**src/rtl/image_filter_3x3_stream.sv**
```systemverilog
// Streaming 3x3 neighbourhood filter (average / Gaussian / sharpen / bypass) over a raster pixel stream.
// Define FILTER_ROUND_EN to round average and Gaussian results to nearest instead of truncating.
module image_filter_3x3_stream #(
  parameter int IMG_W = 16,
  parameter int IMG_H = 16,
  parameter int PIX_W = 8
) (
  input  logic             clk,
  input  logic             rst,
  input  logic             start,
  input  logic [1:0]       mode,
  input  logic             in_valid,
  output logic             in_ready,
  input  logic [PIX_W-1:0] in_pixel,
  output logic             out_valid,
  output logic [PIX_W-1:0] out_pixel,
  output logic             busy,
  output logic             done,
  output logic [1:0]       dbg_state
);
  localparam int N     = IMG_W * IMG_H;
  localparam int CNT_W = $clog2(N + IMG_W + 1);
  localparam int COL_W = $clog2(IMG_W);
  localparam int ROW_W = $clog2(IMG_H);
  localparam int ACC_W = PIX_W + 4;
  localparam logic [ACC_W-1:0]        NINE = ACC_W'(9);
  localparam logic signed [ACC_W-1:0] MAXV = ACC_W'((1 << PIX_W) - 1);

  typedef enum logic [1:0] {S_IDLE, S_FILL, S_RUN, S_DRAIN} state_t;

  state_t           r_state;
  logic             r_in_ready, r_busy, r_done, r_out_valid;
  logic [1:0]       r_mode;
  logic [CNT_W-1:0] r_cnt;
  logic [COL_W-1:0] r_col, r_ocol;
  logic [ROW_W-1:0] r_orow;
  logic             r_s1_valid, r_s1_border, r_s1_last;
  logic [PIX_W-1:0] r_out_pixel;
  logic [PIX_W-1:0] r_lb1 [IMG_W];
  logic [PIX_W-1:0] r_lb2 [IMG_W];
  logic [PIX_W-1:0] r_win [3][3];

  // Handshake: a pixel transfers on every rising edge where in_valid and in_ready are both 1;
  // the output side has no backpressure and out_valid marks each produced pixel.
  logic w_accept, w_drain, w_emit;
  assign w_accept = in_valid & r_in_ready;
  assign w_drain  = (r_state == S_DRAIN);
  assign w_emit   = (r_state == S_RUN && w_accept) || w_drain;

  always_ff @(posedge clk) begin
    if (rst) begin
      r_state     <= S_IDLE;
      r_in_ready  <= 1'b0;
      r_busy      <= 1'b0;
      r_mode      <= 2'd0;
      r_cnt       <= '0;
      r_col       <= '0;
      r_ocol      <= '0;
      r_orow      <= '0;
      r_s1_valid  <= 1'b0;
      r_s1_border <= 1'b0;
      r_s1_last   <= 1'b0;
    end else begin
      r_s1_valid <= 1'b0;
      r_s1_last  <= 1'b0;
      if (r_done) r_busy <= 1'b0;
      case (r_state)
        S_IDLE: if (start && !r_busy) begin
          r_state    <= S_FILL;
          r_in_ready <= 1'b1;
          r_busy     <= 1'b1;
          r_mode     <= mode;
          r_cnt      <= '0;
          r_col      <= '0;
          r_ocol     <= '0;
          r_orow     <= '0;
        end
        S_FILL, S_RUN: if (w_accept) begin
          r_cnt <= r_cnt + 1'b1;
          r_col <= (r_col == COL_W'(IMG_W - 1)) ? '0 : r_col + 1'b1;
          if (r_state == S_FILL && r_cnt == CNT_W'(IMG_W)) r_state <= S_RUN;
          if (r_state == S_RUN && r_cnt == CNT_W'(N - 1)) begin
            r_state    <= S_DRAIN;
            r_in_ready <= 1'b0;
          end
        end
        default: begin
          r_cnt <= r_cnt + 1'b1;
          r_col <= (r_col == COL_W'(IMG_W - 1)) ? '0 : r_col + 1'b1;
          if (r_cnt == CNT_W'(N + IMG_W)) begin
            r_state   <= S_IDLE;
            r_s1_last <= 1'b1;
          end
        end
      endcase
      // Output-position counters track the centre pixel of the window being emitted.
      if (w_emit) begin
        r_s1_valid  <= 1'b1;
        r_s1_border <= (r_orow == '0) || (r_orow == ROW_W'(IMG_H - 1)) ||
                       (r_ocol == '0) || (r_ocol == COL_W'(IMG_W - 1));
        if (r_ocol == COL_W'(IMG_W - 1)) begin
          r_ocol <= '0;
          r_orow <= (r_orow == ROW_W'(IMG_H - 1)) ? '0 : r_orow + 1'b1;
        end else begin
          r_ocol <= r_ocol + 1'b1;
        end
      end
    end
  end

  // Window rows: 0 = two rows up, 1 = previous row, 2 = incoming row; column 2 is newest.
  always_ff @(posedge clk) begin
    if (w_accept || w_drain) begin
      for (int r = 0; r < 3; r++) begin
        r_win[r][0] <= r_win[r][1];
        r_win[r][1] <= r_win[r][2];
      end
      r_win[0][2] <= r_lb2[r_col];
      r_win[1][2] <= r_lb1[r_col];
      r_win[2][2] <= in_pixel;
    end
    if (w_accept) begin
      r_lb2[r_col] <= r_lb1[r_col];
      r_lb1[r_col] <= in_pixel;
    end
  end

  logic [ACC_W-1:0]        w_c, w_nsew, w_diag, w_s9, w_g, w_avg, w_gau;
  logic signed [ACC_W-1:0] w_res;
  logic [PIX_W-1:0]        w_pix;

  always_comb begin
    w_c    = {4'b0, r_win[1][1]};
    w_nsew = {4'b0, r_win[0][1]} + {4'b0, r_win[2][1]} + {4'b0, r_win[1][0]} + {4'b0, r_win[1][2]};
    w_diag = {4'b0, r_win[0][0]} + {4'b0, r_win[0][2]} + {4'b0, r_win[2][0]} + {4'b0, r_win[2][2]};
    w_s9   = w_c + w_nsew + w_diag;
    w_g    = (w_c << 2) + (w_nsew << 1) + w_diag;
`ifdef FILTER_ROUND_EN
    w_avg  = (w_s9 + ACC_W'(4)) / NINE;
    w_gau  = (w_g + ACC_W'(8)) >> 4;
`else
    w_avg  = w_s9 / NINE;
    w_gau  = w_g >> 4;
`endif
    case (r_mode)
      2'd0:    w_res = $signed(w_avg);
      2'd1:    w_res = $signed(w_gau);
      2'd2:    w_res = $signed((w_c << 2) + w_c) - $signed(w_nsew);
      default: w_res = $signed(w_c);
    endcase
    if (r_s1_border) w_res = $signed(w_c);
    if (w_res[ACC_W-1])   w_pix = '0;
    else if (w_res > MAXV) w_pix = '1;
    else                   w_pix = w_res[PIX_W-1:0];
  end

  always_ff @(posedge clk) begin
    if (rst) begin
      r_out_valid <= 1'b0;
      r_out_pixel <= '0;
      r_done      <= 1'b0;
    end else begin
      r_out_valid <= r_s1_valid;
      r_done      <= r_s1_last;
      if (r_s1_valid) r_out_pixel <= w_pix;
    end
  end

  assign in_ready  = r_in_ready;
  assign out_valid = r_out_valid;
  assign out_pixel = r_out_pixel;
  assign busy      = r_busy;
  assign done      = r_done;
  assign dbg_state = r_state;
endmodule
```
**config.mk**
```make
export PLATFORM = ihp-sg13g2
export DESIGN_NAME = image_filter_3x3_stream
export DESIGN_NICKNAME = d
export VERILOG_FILES = /design/src/rtl/image_filter_3x3_stream.sv
export SDC_FILE = /design/constraint.sdc
export NUM_CORES = 1
export LEC_CHECK = 0
export ABC_CLOCK_PERIOD_IN_PS = 9070
export BUFFER_PORTS_ARGS = -buffer_cell sg13g2_buf_2
export CORE_MARGIN = 25
export CORE_UTILIZATION = 68
export DETAILED_ROUTE_END_ITERATION = 12
export PLACE_DENSITY = 0.95
export REMOVE_ABC_BUFFERS = 1
export SYNTH_ARGS = -nofsm -noshare
export SYNTH_HDL_FRONTEND = slang
export SYNTH_SLANG_ARGS = --single-unit
export TNS_END_PERCENT = 100
```
**constraint.sdc**
```tcl
create_clock -name clk -period 9.07 [get_ports clk]
set_clock_uncertainty 0.2 [all_clocks]
set_input_delay 0.907 -clock clk [delete_from_list [all_inputs] [get_ports clk]]
set_output_delay 0.907 -clock clk [all_outputs]
set_load 0.005 [all_outputs]
```
**ihp-sg13g2_excerpts/config.mk**
```make
# From ihp-sg13g2/config.mk (excerpt)
# A value set with ?= is a default, which the design's own settings replace.
export DONT_USE_CELLS += \
sg13g2_lgcp_1 \
sg13g2_sighold \
sg13g2_slgcp_1 \
sg13g2_dfrbp_2
export CORE_MARGIN ?= 17.5
export PLACE_DENSITY ?= 0.65
export MIN_ROUTING_LAYER    ?= Metal2
export MAX_ROUTING_LAYER    ?= Metal5
```
**ihp-sg13g2_excerpts/tech.lef**
```lef
# From ihp-sg13g2/lef/sg13g2_tech.lef (excerpt)
LAYER Metal2
  TYPE ROUTING ;
  DIRECTION VERTICAL ;
  PITCH 0.48 ;
  WIDTH 0.20 ;
END Metal2
LAYER Metal3
  TYPE ROUTING ;
  DIRECTION HORIZONTAL ;
  PITCH 0.42 ;
  WIDTH 0.20 ;
END Metal3
LAYER Metal4
  TYPE ROUTING ;
  DIRECTION VERTICAL ;
  PITCH 0.48 ;
  WIDTH 0.20 ;
END Metal4
LAYER Metal5
  TYPE ROUTING ;
  DIRECTION HORIZONTAL ;
  PITCH 0.42 ;
  WIDTH 0.20 ;
END Metal5
# From ihp-sg13g2/lef/sg13g2_stdcell.lef (excerpt)
SITE CoreSite
  CLASS CORE ;
  SIZE 0.48 BY 3.78 ;
END CoreSite
```
**ihp-sg13g2_excerpts/setRC.tcl**
```tcl
# From ihp-sg13g2/setRC.tcl (excerpt)
# Resistance in kohm and capacitance in pF, per um of wire. Final timing uses extracted values instead.
set_layer_rc -layer Metal2 -resistance 2.53519E-03 -capacitance 1.69121E-04
set_layer_rc -layer Metal3 -resistance 1.54329E-03 -capacitance 1.82832E-04
set_layer_rc -layer Metal4 -resistance 6.31424E-04 -capacitance 1.66454E-04
set_layer_rc -layer Metal5 -resistance 6.84051E-04 -capacitance 8.57431E-05
set_wire_rc -signal -resistance 2.07259E-03 -capacitance 1.73072E-04
set_wire_rc -clock -resistance 2.48603E-03 -capacitance 1.44812E-04
```
**ihp-sg13g2_excerpts/cells.lib**
```liberty
/* Parts of the Liberty data used for synthesis and timing (excerpt, values as in the source).
   Cells: for some kinds of gate, the type with the most total area after synthesis of the first
   run. It also covers part of the worst setup path after synthesis of the first run. Delay tables
   are given for some arcs of that path. Other cells, attributes and tables are omitted. */
/* ihp-sg13g2/lib/sg13g2_stdcell_typ_1p20V_25C.lib */
library (sg13g2_stdcell_typ_1p20V_25C) {
  delay_model : table_lookup;
  capacitive_load_unit (1,pf);
  leakage_power_unit : "1pW";
  time_unit : "1ns";
  voltage_unit : "1V";
  nom_temperature : 25;
  nom_voltage : 1.2;
  operating_conditions (sg13g2_stdcell_typ_1p20V_25C) {
    process : 1;
    temperature : 25;
    voltage : 1.2;
  }
  lu_table_template (TIMING_DELAY_7x7ds1) {
    variable_1 : input_net_transition;
    variable_2 : total_output_net_capacitance;
  }
  cell (sg13g2_buf_1) {
    area : 7.2576;
    cell_leakage_power : 110.317;
    pin (X) {
      direction : "output";
      function : "A";
    }
    pin (A) {
      direction : "input";
      capacitance : 0.00226339;
    }
  }
  cell (sg13g2_buf_4) {
    area : 14.5152;
    pin (X) {
      direction : "output";
      function : "A";
      timing () {
        related_pin : "A";
        timing_sense : positive_unate;
        timing_type : combinational;
        cell_rise (TIMING_DELAY_7x7ds1) {
          index_1 ("0.0186, 0.0966, 0.174, 0.3294, 0.6408, 1.263, 2.5074");
          index_2 ("0.001, 0.0936, 0.156, 0.2592, 0.432, 0.72, 1.2");
          values ( \
            "0.0708627, 0.146472, 0.190494, 0.262318, 0.382614, 0.582578, 0.915767", \
            "0.112562, 0.189354, 0.233147, 0.305124, 0.425221, 0.625319, 0.958699", \
            "0.142069, 0.221334, 0.264958, 0.336668, 0.456993, 0.657009, 0.989728", \
            "0.186016, 0.270647, 0.313167, 0.384914, 0.504516, 0.704125, 1.03711", \
            "0.250398, 0.343617, 0.387176, 0.458528, 0.576566, 0.774763, 1.10751", \
            "0.343592, 0.452729, 0.497676, 0.567669, 0.685707, 0.882699, 1.21466", \
            "0.476174, 0.609273, 0.659483, 0.731131, 0.84833, 1.04444, 1.3752" \
          );
        }
      }
    }
    pin (A) {
      direction : "input";
      capacitance : 0.00370215;
    }
  }
  cell (sg13g2_dfrbpq_1) {
    area : 48.9888;
    cell_leakage_power : 510.516;
    pin (Q) {
      direction : "output";
      function : "IQ";
    }
    pin (CLK) {
      direction : "input";
      capacitance : 0.00276968;
    }
    pin (D) {
      direction : "input";
      capacitance : 0.00141962;
    }
    pin (RESET_B) {
      direction : "input";
      capacitance : 0.00508666;
    }
    ff (IQ,IQN) {
      clear : "RESET_B'";
      clocked_on : "CLK";
      next_state : "D";
    }
  }
  cell (sg13g2_mux2_1) {
    area : 18.144;
    cell_leakage_power : 246.339;
    pin (X) {
      direction : "output";
      function : "(!S*A0)+(S*A1)";
    }
    pin (A0) {
      direction : "input";
      capacitance : 0.00278055;
    }
    pin (A1) {
      direction : "input";
      capacitance : 0.00288461;
    }
    pin (S) {
      direction : "input";
      capacitance : 0.00505031;
    }
  }
  cell (sg13g2_o21ai_1) {
    area : 9.072;
    cell_leakage_power : 126.64;
    pin (Y) {
      direction : "output";
      function : "!((A1+A2)*B1)";
      timing () {
        related_pin : "A2";
        timing_sense : negative_unate;
        timing_type : combinational;
        cell_rise (TIMING_DELAY_7x7ds1) {
          index_1 ("0.0186, 0.0966, 0.174, 0.3294, 0.6408, 1.263, 2.5074");
          index_2 ("0.001, 0.0234, 0.039, 0.0648, 0.108, 0.18, 0.3");
          values ( \
            "0.0584838, 0.216364, 0.323736, 0.501108, 0.797254, 1.29094, 2.11355", \
            "0.0878974, 0.251992, 0.359716, 0.537206, 0.834034, 1.32767, 2.1505", \
            "0.108542, 0.286795, 0.394957, 0.572486, 0.869307, 1.3633, 2.186", \
            "0.138326, 0.351492, 0.466028, 0.646014, 0.942668, 1.43697, 2.25916", \
            "0.182284, 0.454787, 0.590403, 0.787454, 1.09313, 1.58775, 2.4096", \
            "0.246029, 0.602823, 0.773941, 1.01491, 1.36082, 1.8818, 2.7062", \
            "0.341258, 0.812032, 1.03885, 1.34698, 1.78162, 2.39048, 3.28783" \
          );
        }
      }
    }
    pin (A1) {
      direction : "input";
      capacitance : 0.00337155;
    }
    pin (A2) {
      direction : "input";
      capacitance : 0.0033406;
    }
    pin (B1) {
      direction : "input";
      capacitance : 0.00320963;
    }
  }
  cell (sg13g2_xnor2_1) {
    area : 14.5152;
    cell_leakage_power : 194.767;
    pin (Y) {
      direction : "output";
      function : "!(A^B)";
    }
    pin (A) {
      direction : "input";
      capacitance : 0.00562179;
    }
    pin (B) {
      direction : "input";
      capacitance : 0.00508831;
    }
  }
}
```
Cells and area after synthesis of the first run, for the excerpt's cell types
Cells by type: dfrbpq_1 (number 372, area of all instances 18223.8 µm²); mux2_1 (number 333, area of all instances 6042.0 µm²); buf_1 (number 248, area of all instances 1799.9 µm²); xnor2_1 (number 110, area of all instances 1596.7 µm²); o21ai_1 (number 162, area of all instances 1469.7 µm²); buf_4 (number 18, area of all instances 261.3 µm²); types not in the excerpt (34) (number 1136, area of all instances 13367.6 µm²); total (number 2379, area of all instances 42760.9 µm²).

Slew, load and delay along the worst setup path after synthesis of the first run
No wires, ideal clock.

Path type: register to register. Launch clock arrival: 0.0000 ns.

Arc by arc: dfrbpq_1 (timing arc CLK to Q, transitions rise to rise, input slew 0.0000 ns, fanout 1, output load 0.0087 pF, arc delay 0.1698 ns, arrival at the output 0.1698 ns); buf_8 (timing arc A to X, transitions rise to rise, input slew 0.0467 ns, fanout 5, output load 0.0170 pF, arc delay 0.0758 ns, arrival at the output 0.2456 ns); xnor2_1 (timing arc A to Y, transitions rise to rise, input slew 0.0234 ns, fanout 3, output load 0.0166 pF, arc delay 0.1481 ns, arrival at the output 0.3937 ns); xnor2_1 (timing arc A to Y, transitions rise to rise, input slew 0.1651 ns, fanout 3, output load 0.0139 pF, arc delay 0.1809 ns, arrival at the output 0.5746 ns); mux2_2 (timing arc S to X, transitions rise to fall, input slew 0.1529 ns, fanout 3, output load 0.0089 pF, arc delay 0.2224 ns, arrival at the output 0.7970 ns); a221oi_1 (timing arc A1 to Y, transitions fall to rise, input slew 0.0456 ns, fanout 2, output load 0.0083 pF, arc delay 0.1819 ns, arrival at the output 0.9789 ns); nor3_2 (timing arc B to Y, transitions rise to fall, input slew 0.1767 ns, fanout 1, output load 0.0084 pF, arc delay 0.0837 ns, arrival at the output 1.0626 ns); buf_8 (timing arc A to X, transitions fall to fall, input slew 0.0571 ns, fanout 7, output load 0.0231 pF, arc delay 0.0892 ns, arrival at the output 1.1519 ns); xnor2_1 (timing arc A to Y, transitions fall to fall, input slew 0.0255 ns, fanout 1, output load 0.0084 pF, arc delay 0.1064 ns, arrival at the output 1.2583 ns); buf_8 (timing arc A to X, transitions fall to fall, input slew 0.0698 ns, fanout 8, output load 0.0278 pF, arc delay 0.0970 ns, arrival at the output 1.3552 ns); xnor2_1 (timing arc B to Y, transitions fall to fall, input slew 0.0276 ns, fanout 2, output load 0.0107 pF, arc delay 0.1151 ns, arrival at the output 1.4703 ns); xnor2_1 (timing arc A to Y, transitions fall to fall, input slew 0.0851 ns, fanout 4, output load 0.0144 pF, arc delay 0.1595 ns, arrival at the output 1.6298 ns); [... 16 more ...]; buf_4 (timing arc A to X, transitions fall to fall, input slew 0.0232 ns, fanout 6, output load 0.0205 pF, arc delay 0.0782 ns, arrival at the output 3.4535 ns); a221oi_1 (timing arc B2 to Y, transitions fall to rise, input slew 0.0307 ns, fanout 2, output load 0.0062 pF, arc delay 0.1586 ns, arrival at the output 3.6121 ns); a22oi_1 (timing arc A2 to Y, transitions rise to fall, input slew 0.1472 ns, fanout 2, output load 0.0054 pF, arc delay 0.1135 ns, arrival at the output 3.7256 ns); a21o_1 (timing arc B1 to X, transitions fall to fall, input slew 0.0865 ns, fanout 1, output load 0.0084 pF, arc delay 0.1399 ns, arrival at the output 3.8654 ns); buf_8 (timing arc A to X, transitions fall to fall, input slew 0.0439 ns, fanout 7, output load 0.0205 pF, arc delay 0.0820 ns, arrival at the output 3.9474 ns); a221oi_1 (timing arc A1 to Y, transitions fall to rise, input slew 0.0241 ns, fanout 1, output load 0.0039 pF, arc delay 0.1344 ns, arrival at the output 4.0819 ns); buf_4 (timing arc A to X, transitions rise to rise, input slew 0.1193 ns, fanout 4, output load 0.0133 pF, arc delay 0.1315 ns, arrival at the output 4.2134 ns); nand3b_1 (timing arc A_N to Y, transitions rise to rise, input slew 0.0352 ns, fanout 1, output load 0.0039 pF, arc delay 0.0703 ns, arrival at the output 4.2837 ns); buf_4 (timing arc A to X, transitions rise to rise, input slew 0.0395 ns, fanout 4, output load 0.0117 pF, arc delay 0.0908 ns, arrival at the output 4.3745 ns); nand3_1 (timing arc C to Y, transitions rise to fall, input slew 0.0302 ns, fanout 2, output load 0.0063 pF, arc delay 0.0930 ns, arrival at the output 4.4675 ns); o21ai_1 (timing arc A2 to Y, transitions fall to rise, input slew 0.0824 ns, fanout 1, output load 0.0030 pF, arc delay 0.0970 ns, arrival at the output 4.5645 ns); a21oi_1 (timing arc A1 to Y, transitions rise to fall, input slew 0.0753 ns, fanout 1, output load 0.0014 pF, arc delay 0.0627 ns, arrival at the output 4.6272 ns).

Data arrival time: 4.6272 ns. Data required time: 8.7451 ns. Path slack: 4.1179 ns.

==> impl_metrics.ini, run 1 <==
[yosys]
synthCells = 2379
synth-seq-cells = 372
synth.area.top_cells = dfrbpq_1, mux2_1, mux4_1, buf_1, xnor2_1
yosys-top-cells-count = dfrbpq_1, mux2_1, buf_1
synth_compound_area_frac = 0.108
synth_comb_area_leader = multiplexers
synth_top_flop_cell = dfrbpq_1
synth.most_common_cell = dfrbpq_1
synth-simple-area-share = 0.131
netlist_area_um2 = 42800
synth-xor-area-share = 0.0496
synth_cell_types = 40
muxShareOfSynthArea = 0.213
ys_warn_count = 2
yosys.area.top_type = dfrbpq_1
synth.avg_cell_area_um2 = 18.0
synth_top_area_frac = 0.426
synth_seq_area_share = 0.426

[floorplan]
dieArea_um2 = 90500
n_tap_cell = 0
start_util = 0.696
die_x_um = 301
placementRows = 65
die_h_um = 301
io_pins = 28
core_area_um2 = 61400

[route]
wl_metal4_mm = 7.70
dr.first_iter.drc_count = 1901
wl_per_cell_um = 32.6
viasPerCell = 7.23
drtAntennaViolNets = 0
drc = 0
wl_metal3_mm = 31.4
dr_total_vias = 19300
drt-total-wl_mm = 86.8
firstDrtPassIters = 5
wl_metal2_mm = 47.7

[status]
status = complete, no violations

[clock_network]
cts_sinks = 372
htreeDepth = 3
clockBufferDepth = 3
clock_latency_ns = 0.35
cts_tree = done
path_clk_slew_ns = 0.03
cts_buffers = 56
clockRootBuffer = buf_8
hold_buffers = 0
postCtsSetupBuffers = 0
ctsResizeCount = 0

[cells_and_area]
design_area_um2 = 46500
fill_cells = 2283
multi_input_area_um2 = 21400
n_antenna_cell = 0
syn_to_final_growth_pct = 8.63
drive_gt1_frac = 0.0443
fin_nets = 2680
regArea_um2 = 18200

[placed_design]
place_congestion = 0.537
io_buffers = 27
hpwl_mm = 62.6
place_area_um2 = 44100

[timing]
finalHoldViolCount = 0
tightest_slew_ns = 0.741
fin_crit_sh = 0.708
drv_slew = 0
drv_fanout = 0
rsz0062_at_grt = false
tns_ns = 0
period_needed_ns = 6.42
setup_viol = 0
relSlewSlack = 0.704
fmax_mhz = 156

[global_route]
grtUsageTotal = 0.123
grt-ovfl-total = 0
grt_pass1_vias = 18400
grt_start_max_net_pins = 9
grt_pass1_wl_mm = 133
antenna_found_initial = 0

[setup_path]
critical_path_required_ns = 9.07
crit_path_end_kind = register
cpMostUsedCell = a221oi_1
path_class = register to register
arrival_ns = 6.43
path_max_fanout = 8
start_kind = register
slowest_stage = a221oi_1
critPathBufInv = 0
cp_top_family = compound AO/OA/AOI/OAI gates
max_stage_delay_ns = 0.41

[min_path]
min_path_type = register to register

[job]
cap_violations = 0
layout by cell type, fill, tap and decap left out, types with 54 or more instances in the layout:
| cell type | synthesis | final |
|---|---|---|
| dfrbpq_1 | 372 | 372 |
| o21ai_1 | 162 | 162 |
| nand2_1 | 124 | 124 |
| nor2_1 | 140 | 140 |
| xnor2_1 | 110 | 110 |
| mux4_1 | 80 | 80 |
| mux2_1 | 333 | 333 |
| buf_1 | 248 | 161 |
| a21oi_1 | 152 | 152 |
| tiehi | 1 | 372 |
| a21o_1 | 54 | 54 |
layout make-up:
type                            count  area share
Multi-Input combinational cell   1626       0.462
Sequential cell                   372       0.392
Tie cell                          372      0.0581
Clock buffer                       57      0.0514
Timing Repair Buffer              188      0.0304
Inverter                           50     0.00586
Clock inverter                      1    0.000234
path summary, 6_finish.rpt:
| path | cells past startpoint | slack, ns | to | from |
|---|---|---|---|---|
| max reg2reg | 26 | 2.65 | out_pixel[0] | r_win[0][25] |
| min reg2reg | 1 | 0.06 | done | r_s1_last |
| max | 26 | 2.65 | out_pixel[0] | r_win[0][25] |
| min | 1 | 0.06 | done | r_s1_last |
metal layers:
metal | part of all wire | global-route usage | vias up
Metal1 | - | - | 8931
Metal2 | 0.55 | 0.347 | 9135
Metal3 | 0.36 | 0.155 | 1198
Metal4 | 0.089 | 0.0129 | 2
Metal5 | 0.000023 | 0 | -
sequential cells by signal, summed over array words and instances, names as in the netlist, 2 cells and up, named ones only:
register   count
dbg_state      2
out_pixel      8
r_cnt          9
r_col          4
r_lb1        128
r_lb2        128
r_mode         2
r_ocol         4
r_orow         4
r_win         72
through the flow:
stage               setup slack (ns)  utilization  hold slack (ns)  cells
global placement                3.34        0.717           0.0480   2608
detailed placement              2.83        0.717           0.0514   2608
floorplan                       3.95            -           0.0432   2420
finish                          2.65        0.756           0.0575   2666
CTS                             2.82        0.756           0.0587   2666
global route                    2.21        0.756           0.0662   2666
cell families after synthesis:
group                     after synthesis
and+or+nand+nor                       618
AOI/OAI and AO/OA                     448
muxes                                 414
buffers and inverters                 380
DFF                                   372
xor gates and xnor gates              146
other                                   1
Power of run 1 is left out: the tool's default activity adds up to more than one toggle a clock period on the data nets, which glitch-free logic cannot reach.
==> run 2: changes to the inputs <==
Settings changed: ABC_CLOCK_PERIOD_IN_PS 9070 to 5300, CORE_UTILIZATION 68 to 57, PLACE_DENSITY 0.95 to 0.87.
Clock period 9.07 ns to 5.3 ns, I/O delays scaled along.
==> run 2 against run 1 <==
Effect of this change:
- first-iteration DRC count decreased by 18%
- flip-flop and latch count unchanged
- utilization decreased by 11 points
- worst setup slack got worse by 2.5 ns
- register-to-register slack got worse by 2.5 ns
- hold slack about the same
- via count decreased by 1.1%
- design area increased by 2.7%
- clock-buffer cell count unchanged
- die area increased by 16%
- critical path depth increased by 6
- critical path type unchanged
==> impl_metrics.ini, run 2 (synthesized netlist as in run 1, its figures left out) <==
[timing]
finalHoldViolCount = 0
setup_viol = 0
drv_slew = 0
rsz0062_at_grt = true
relSlewSlack = 0.785
period_needed_ns = 5.17
fin_crit_sh = 0.976
drv_fanout = 0
tightest_slew_ns = 0.540
finalHoldWorstSlack_ns = 0.0579
fmax_mhz = 193

[cells_and_area]
reg.largest.list = r_lb1: 128 flops, r_lb2: 128 flops, r_win: 72 flops
n_antenna_cell = 0
final_cell_mix = tiehi, dfrbpq_1, mux2_1, buf_1, o21ai_1
instances_no_fill = 2809
syn_to_final_growth_pct = 11.5
design_area_um2 = 47700
post-route-util = 0.642
fin_nets = 2823
drive_gt1_frac = 0.0619
final_common_cell = tiehi

[global_route]
grt_pass1_vias = 18100
grt-ovfl-total = 0
grt_pass1_wl_mm = 129
antenna_found_initial = 0
busiest_layer = Metal2
grtUsageTotal = 0.102
grt_start_max_net_pins = 9
use_metal2 = 0.283
use_metal3 = 0.135
metal4_usage = 0.00608

[clock_network]
clock_latency_ns = 0.33
cts_tree = done
htreeDepth = 3
clockRootBuffer = buf_8
cts_buffers = 56
clockBufferDepth = 3
path_clk_slew_ns = 0.03
cts_sinks = 372

[setup_path]
path_max_fanout = 6
max_stage_delay_ns = 0.22
ff2ff_path_depth = 32
slowest_stage = mux2_2
arrival_ns = 5.18
path_class = register to register
cp_top_family = compound AO/OA/AOI/OAI gates
crit_path_end_kind = register
rr_endpoint = out_pixel[1]
start_kind = register
critPathBufInv = 6
timing.rr.start = r_win[0][25]
rrSetupSlack_ns = 0.13
cpMostUsedCell = a221oi_1
critical_path_required_ns = 5.30

[job]
cap_violations = 0

[floorplan]
core_area_um2 = 74300
dieArea_um2 = 105000
n_tap_cell = 0
die_h_um = 324
placementRows = 72
die_x_um = 324
start_util = 0.575
io_pins = 28

[placed_design]
place_congestion = 0.474
dpl.cell_count = 2651
place_area_um2 = 44400
hpwl_mm = 60.5
io_buffers = 27

[min_path]
worstHoldPathCells = 1
min_from = r_s1_last
min_path_type = register to register
whs_endpoint = done

[route]
dr_total_vias = 19100
drtAntennaViolNets = 0
viasPerCell = 6.78
drc = 0
wl_per_cell_um = 30.1
dr.first_iter.drc_count = 1556
firstDrtPassIters = 5
drt-total-wl_mm = 84.5

[status]
status = complete, no violations
run 2: cell count changes in the layout (fill, tap and decap cells not counted), sizes merged:
cell  previous run  this run
buf            245       388
run 2: what timing repair did:
action,in CTS,in global routing
endpoints found under the hold margin,0,0
setup buffers,5,95
hold buffers,0,0
setup endpoints to repair,3,4
pin swaps,4,77
gates resized for setup,2,41
run 2: cell type report:
cell class                 count  area, um^2
tie                          372        2700
multi-input combinational   1626       21500
sequential                   372       18200
clock buffer                  57        2390
clock inverter                 1        10.9
inverter                      50         272
fill                        3366       26600
timing repair buffer         331        2560
run 2: worst max-delay path by stage:
stage,endpoint,depth (start not counted),startpoint
floorplan,out_pixel[0],26,r_win[0][25]
global placement,out_pixel[0],29,r_win[0][25]
detailed placement,out_pixel[1],29,r_win[0][25]
CTS,out_pixel[0],30,r_win[0][25]
global route,out_pixel[1],33,r_win[0][50]
finish,out_pixel[1],32,r_win[0][25]
run 2: metal layers:
metal   wire, um  vias up
Metal5        13        -
Metal4      6320        6
Metal3     31400      952
Metal2     46800     8887
Metal1         -     9205
run 2: through the flow:
stage	worst slack (ns)	TNS [ns]
finish	0.126	0
global route	-0.140	-0.398
CTS	0.00699	0
detailed placement	-0.147	-0.368
global placement	0.139	0
floorplan	0.202	0
Power of run 2 is left out for the same reason.
==> run 3: changes to the inputs <==
Settings changed: ABC_AREA from default to 1, PLACE_DENSITY 0.87 to default, PLACE_DENSITY_LB_ADDON from default to 0.12.
==> run 3 against run 2 <==
Effect of this change:
- the flow now finishes with violations (setup timing)
- critical endpoint unchanged
- hold slack hardly changed
- synthesized cell count is 14% higher
- highest routed layer unchanged
- first-iteration DRC count is 25% lower
- wire length is 14% lower
- largest cell class is now sequential cells
- worst setup slack worse by 0.53 ns
- non-clock buffer count is 13 lower
- flip-flop and latch count stayed put
- via count is 0.85% lower
==> impl_metrics.ini, run 3 <==
[yosys]
netlist_area_um2 = 38200
synth-seq-cells = 372
synth_cell_types = 30
synthCells = 2722
synth.avg_cell_area_um2 = 14.0
synth.most_common_cell = nand2_1
synth.area.top_cells = dfrbpq_1, nand2_1, o21ai_1, a21oi_1, nand3_1
synth_seq_area_share = 0.477
synth_top_area_frac = 0.477
yosys-top-cells-count = nand2_1, dfrbpq_1, o21ai_1
synth_top_flop_cell = dfrbpq_1
ys_warn_count = 2
yosys.area.top_type = dfrbpq_1

[setup_path]
rr_endpoint = out_pixel[1]
arrival_ns = 5.71
start_kind = register
timing.rr.start = r_win[0][3]
slowest_stage = dfrbpq_1
path_class = register to register
critical_path_required_ns = 5.31
cpMostUsedCell = nand2_2
crit_path_end_kind = register
ff2ff_path_depth = 55
max_stage_delay_ns = 0.19
rrSetupSlack_ns = -0.40
path_max_fanout = 4

[global_route]
grt-ovfl-total = 0
antenna_found_initial = 0
grt_start_max_net_pins = 9
grtUsageTotal = 0.0980
grt_pass1_vias = 18200
grt_pass1_wl_mm = 114

[route]
wl_per_cell_um = 22.2
viasPerCell = 5.75
drtAntennaViolNets = 0
drc = 0
dr_total_vias = 18900
drt-total-wl_mm = 72.9
dr.first_iter.drc_count = 1161
firstDrtPassIters = 5

[timing]
rsz0062_at_grt = true
drv_slew = 0
period_needed_ns = 5.70
relSlewSlack = 0.834
fmax_mhz = 175
finalHoldViolCount = 0
tightest_slew_ns = 0.417
timing.final.ws_setup_ns = -0.402
setup_viol = 4
drv_fanout = 0
fin_crit_sh = 1.08

[cells_and_area]
fin_nets = 3301
syn_to_final_growth_pct = 16.2
reg.largest.list = r_lb1: 128 flops, r_lb2: 128 flops, r_win: 72 flops
n_antenna_cell = 0
final_cell_mix = nand2_1, tiehi, dfrbpq_1, o21ai_1, buf_1
drive_gt1_frac = 0.0572
final_common_cell = nand2_1
fill_cells = 3403

[floorplan]
start_util = 0.576
io_pins = 28
placementRows = 68
die_x_um = 309
core_area_um2 = 66400
die_h_um = 309
dieArea_um2 = 95500
n_tap_cell = 0

[clock_network]
clockBufferDepth = 3
cts_sinks = 372
cts_tree = done
htreeDepth = 3
clockRootBuffer = buf_8
cts_buffers = 56
clock_latency_ns = 0.34
path_clk_slew_ns = 0.03

[min_path]
whs_endpoint = done
min_path_type = register to register
worstHoldPathCells = 1
min_from = r_s1_last

[placed_design]
hpwl_mm = 55.2
io_buffers = 27
dp_slack_ns = -0.196
place_congestion = 0.458

[status]
status = finished with violations
violations = setup timing

[job]
cap_violations = 0
run 3: cell count changes after synthesis, sizes merged, moves of 113 or more:
cell	previous run	this run
o21ai	162	360
nand3	53	200
mux2	334	33
a21oi	162	275
inv	50	278
nand2	127	588
buf	330	182
run 3: critical path, delay by kind of cell (launching register included):
family	cells	cell delay, ns
and+or+nand+nor	39	3.32
xor gates and xnor gates	6	0.92
buffers and inverters	5	0.49
AOI/OAI and AO/OA	5	0.45
DFF	1	0.19
run 3: layer usage:
layer | vias to the layer above | wire (um) | track usage
Metal1 | 9882 | - | -
Metal2 | 8473 | 39500 | 0.253
Metal3 | 532 | 29800 | 0.147
Metal4 | 2 | 3530 | 0.00356
Metal5 | - | 1 | 0
run 3: area by class of cell:
class | count | area, um^2 | area share
tie | 372 | 2700 | 0.0608
timing repair buffer | 318 | 2360 | 0.0532
clock buffer | 57 | 2390 | 0.0538
inverter | 278 | 1520 | 0.0343
clock inverter | 1 | 10.9 | 0.000245
multi-input combinational | 1889 | 17200 | 0.387
sequential | 372 | 18200 | 0.411
run 3: metrics by stage:
| stage | TNS (ns) | area, um^2 | hold slack, ns | instances | util |
|---|---|---|---|---|---|
| 5_1_grt | -3.25 | 44400 | 0.0710 | 3287 | 0.669 |
| 3_3_place_gp | 0 | 41200 | 0.0489 | 3134 | 0.620 |
| 4_1_cts | -0.00328 | 43800 | 0.0563 | 3219 | 0.660 |
| 3_5_place_dp | -0.429 | 41200 | 0.0536 | 3134 | 0.620 |
| 2_1_floorplan | 0 | 39500 | 0.0432 | 2911 | - |
| 6_report | -1.38 | 44400 | 0.0575 | 3287 | 0.669 |
run 3: timing repair:
action                                  CTS  global route
cloned                                    0             0
hold buffers                              0             0
pin swaps                                14            47
gates resized for setup                  12            32
setup buffers                            27            68
endpoints found under the setup margin    3             4
run 3: cells by family after synthesis:
kind of cell / after synthesis / share of synthesized area
simple gates: 1079 / 0.227
flops: 372 / 0.477
compound gates: 662 / 0.160
xor+xnor: 115 / 0.0437
buf+inv: 460 / 0.0770
other cells: 1 / 0.000190
mux: 33 / 0.0157
run 3: worst max-delay path by stage:
| stage | from | end | cells after the start |
|---|---|---|---|
| floorplan | r_win[0][17] | out_pixel[0] | 55 |
| global placement | r_win[0][25] | out_pixel[0] | 54 |
| detailed placement | r_win[0][25] | out_pixel[0] | 58 |
| CTS | r_win[0][25] | out_pixel[0] | 56 |
| global route | r_win[0][25] | out_pixel[1] | 54 |
| finish | r_win[0][3] | out_pixel[1] | 55 |
Power of run 3 is left out for the same reason.
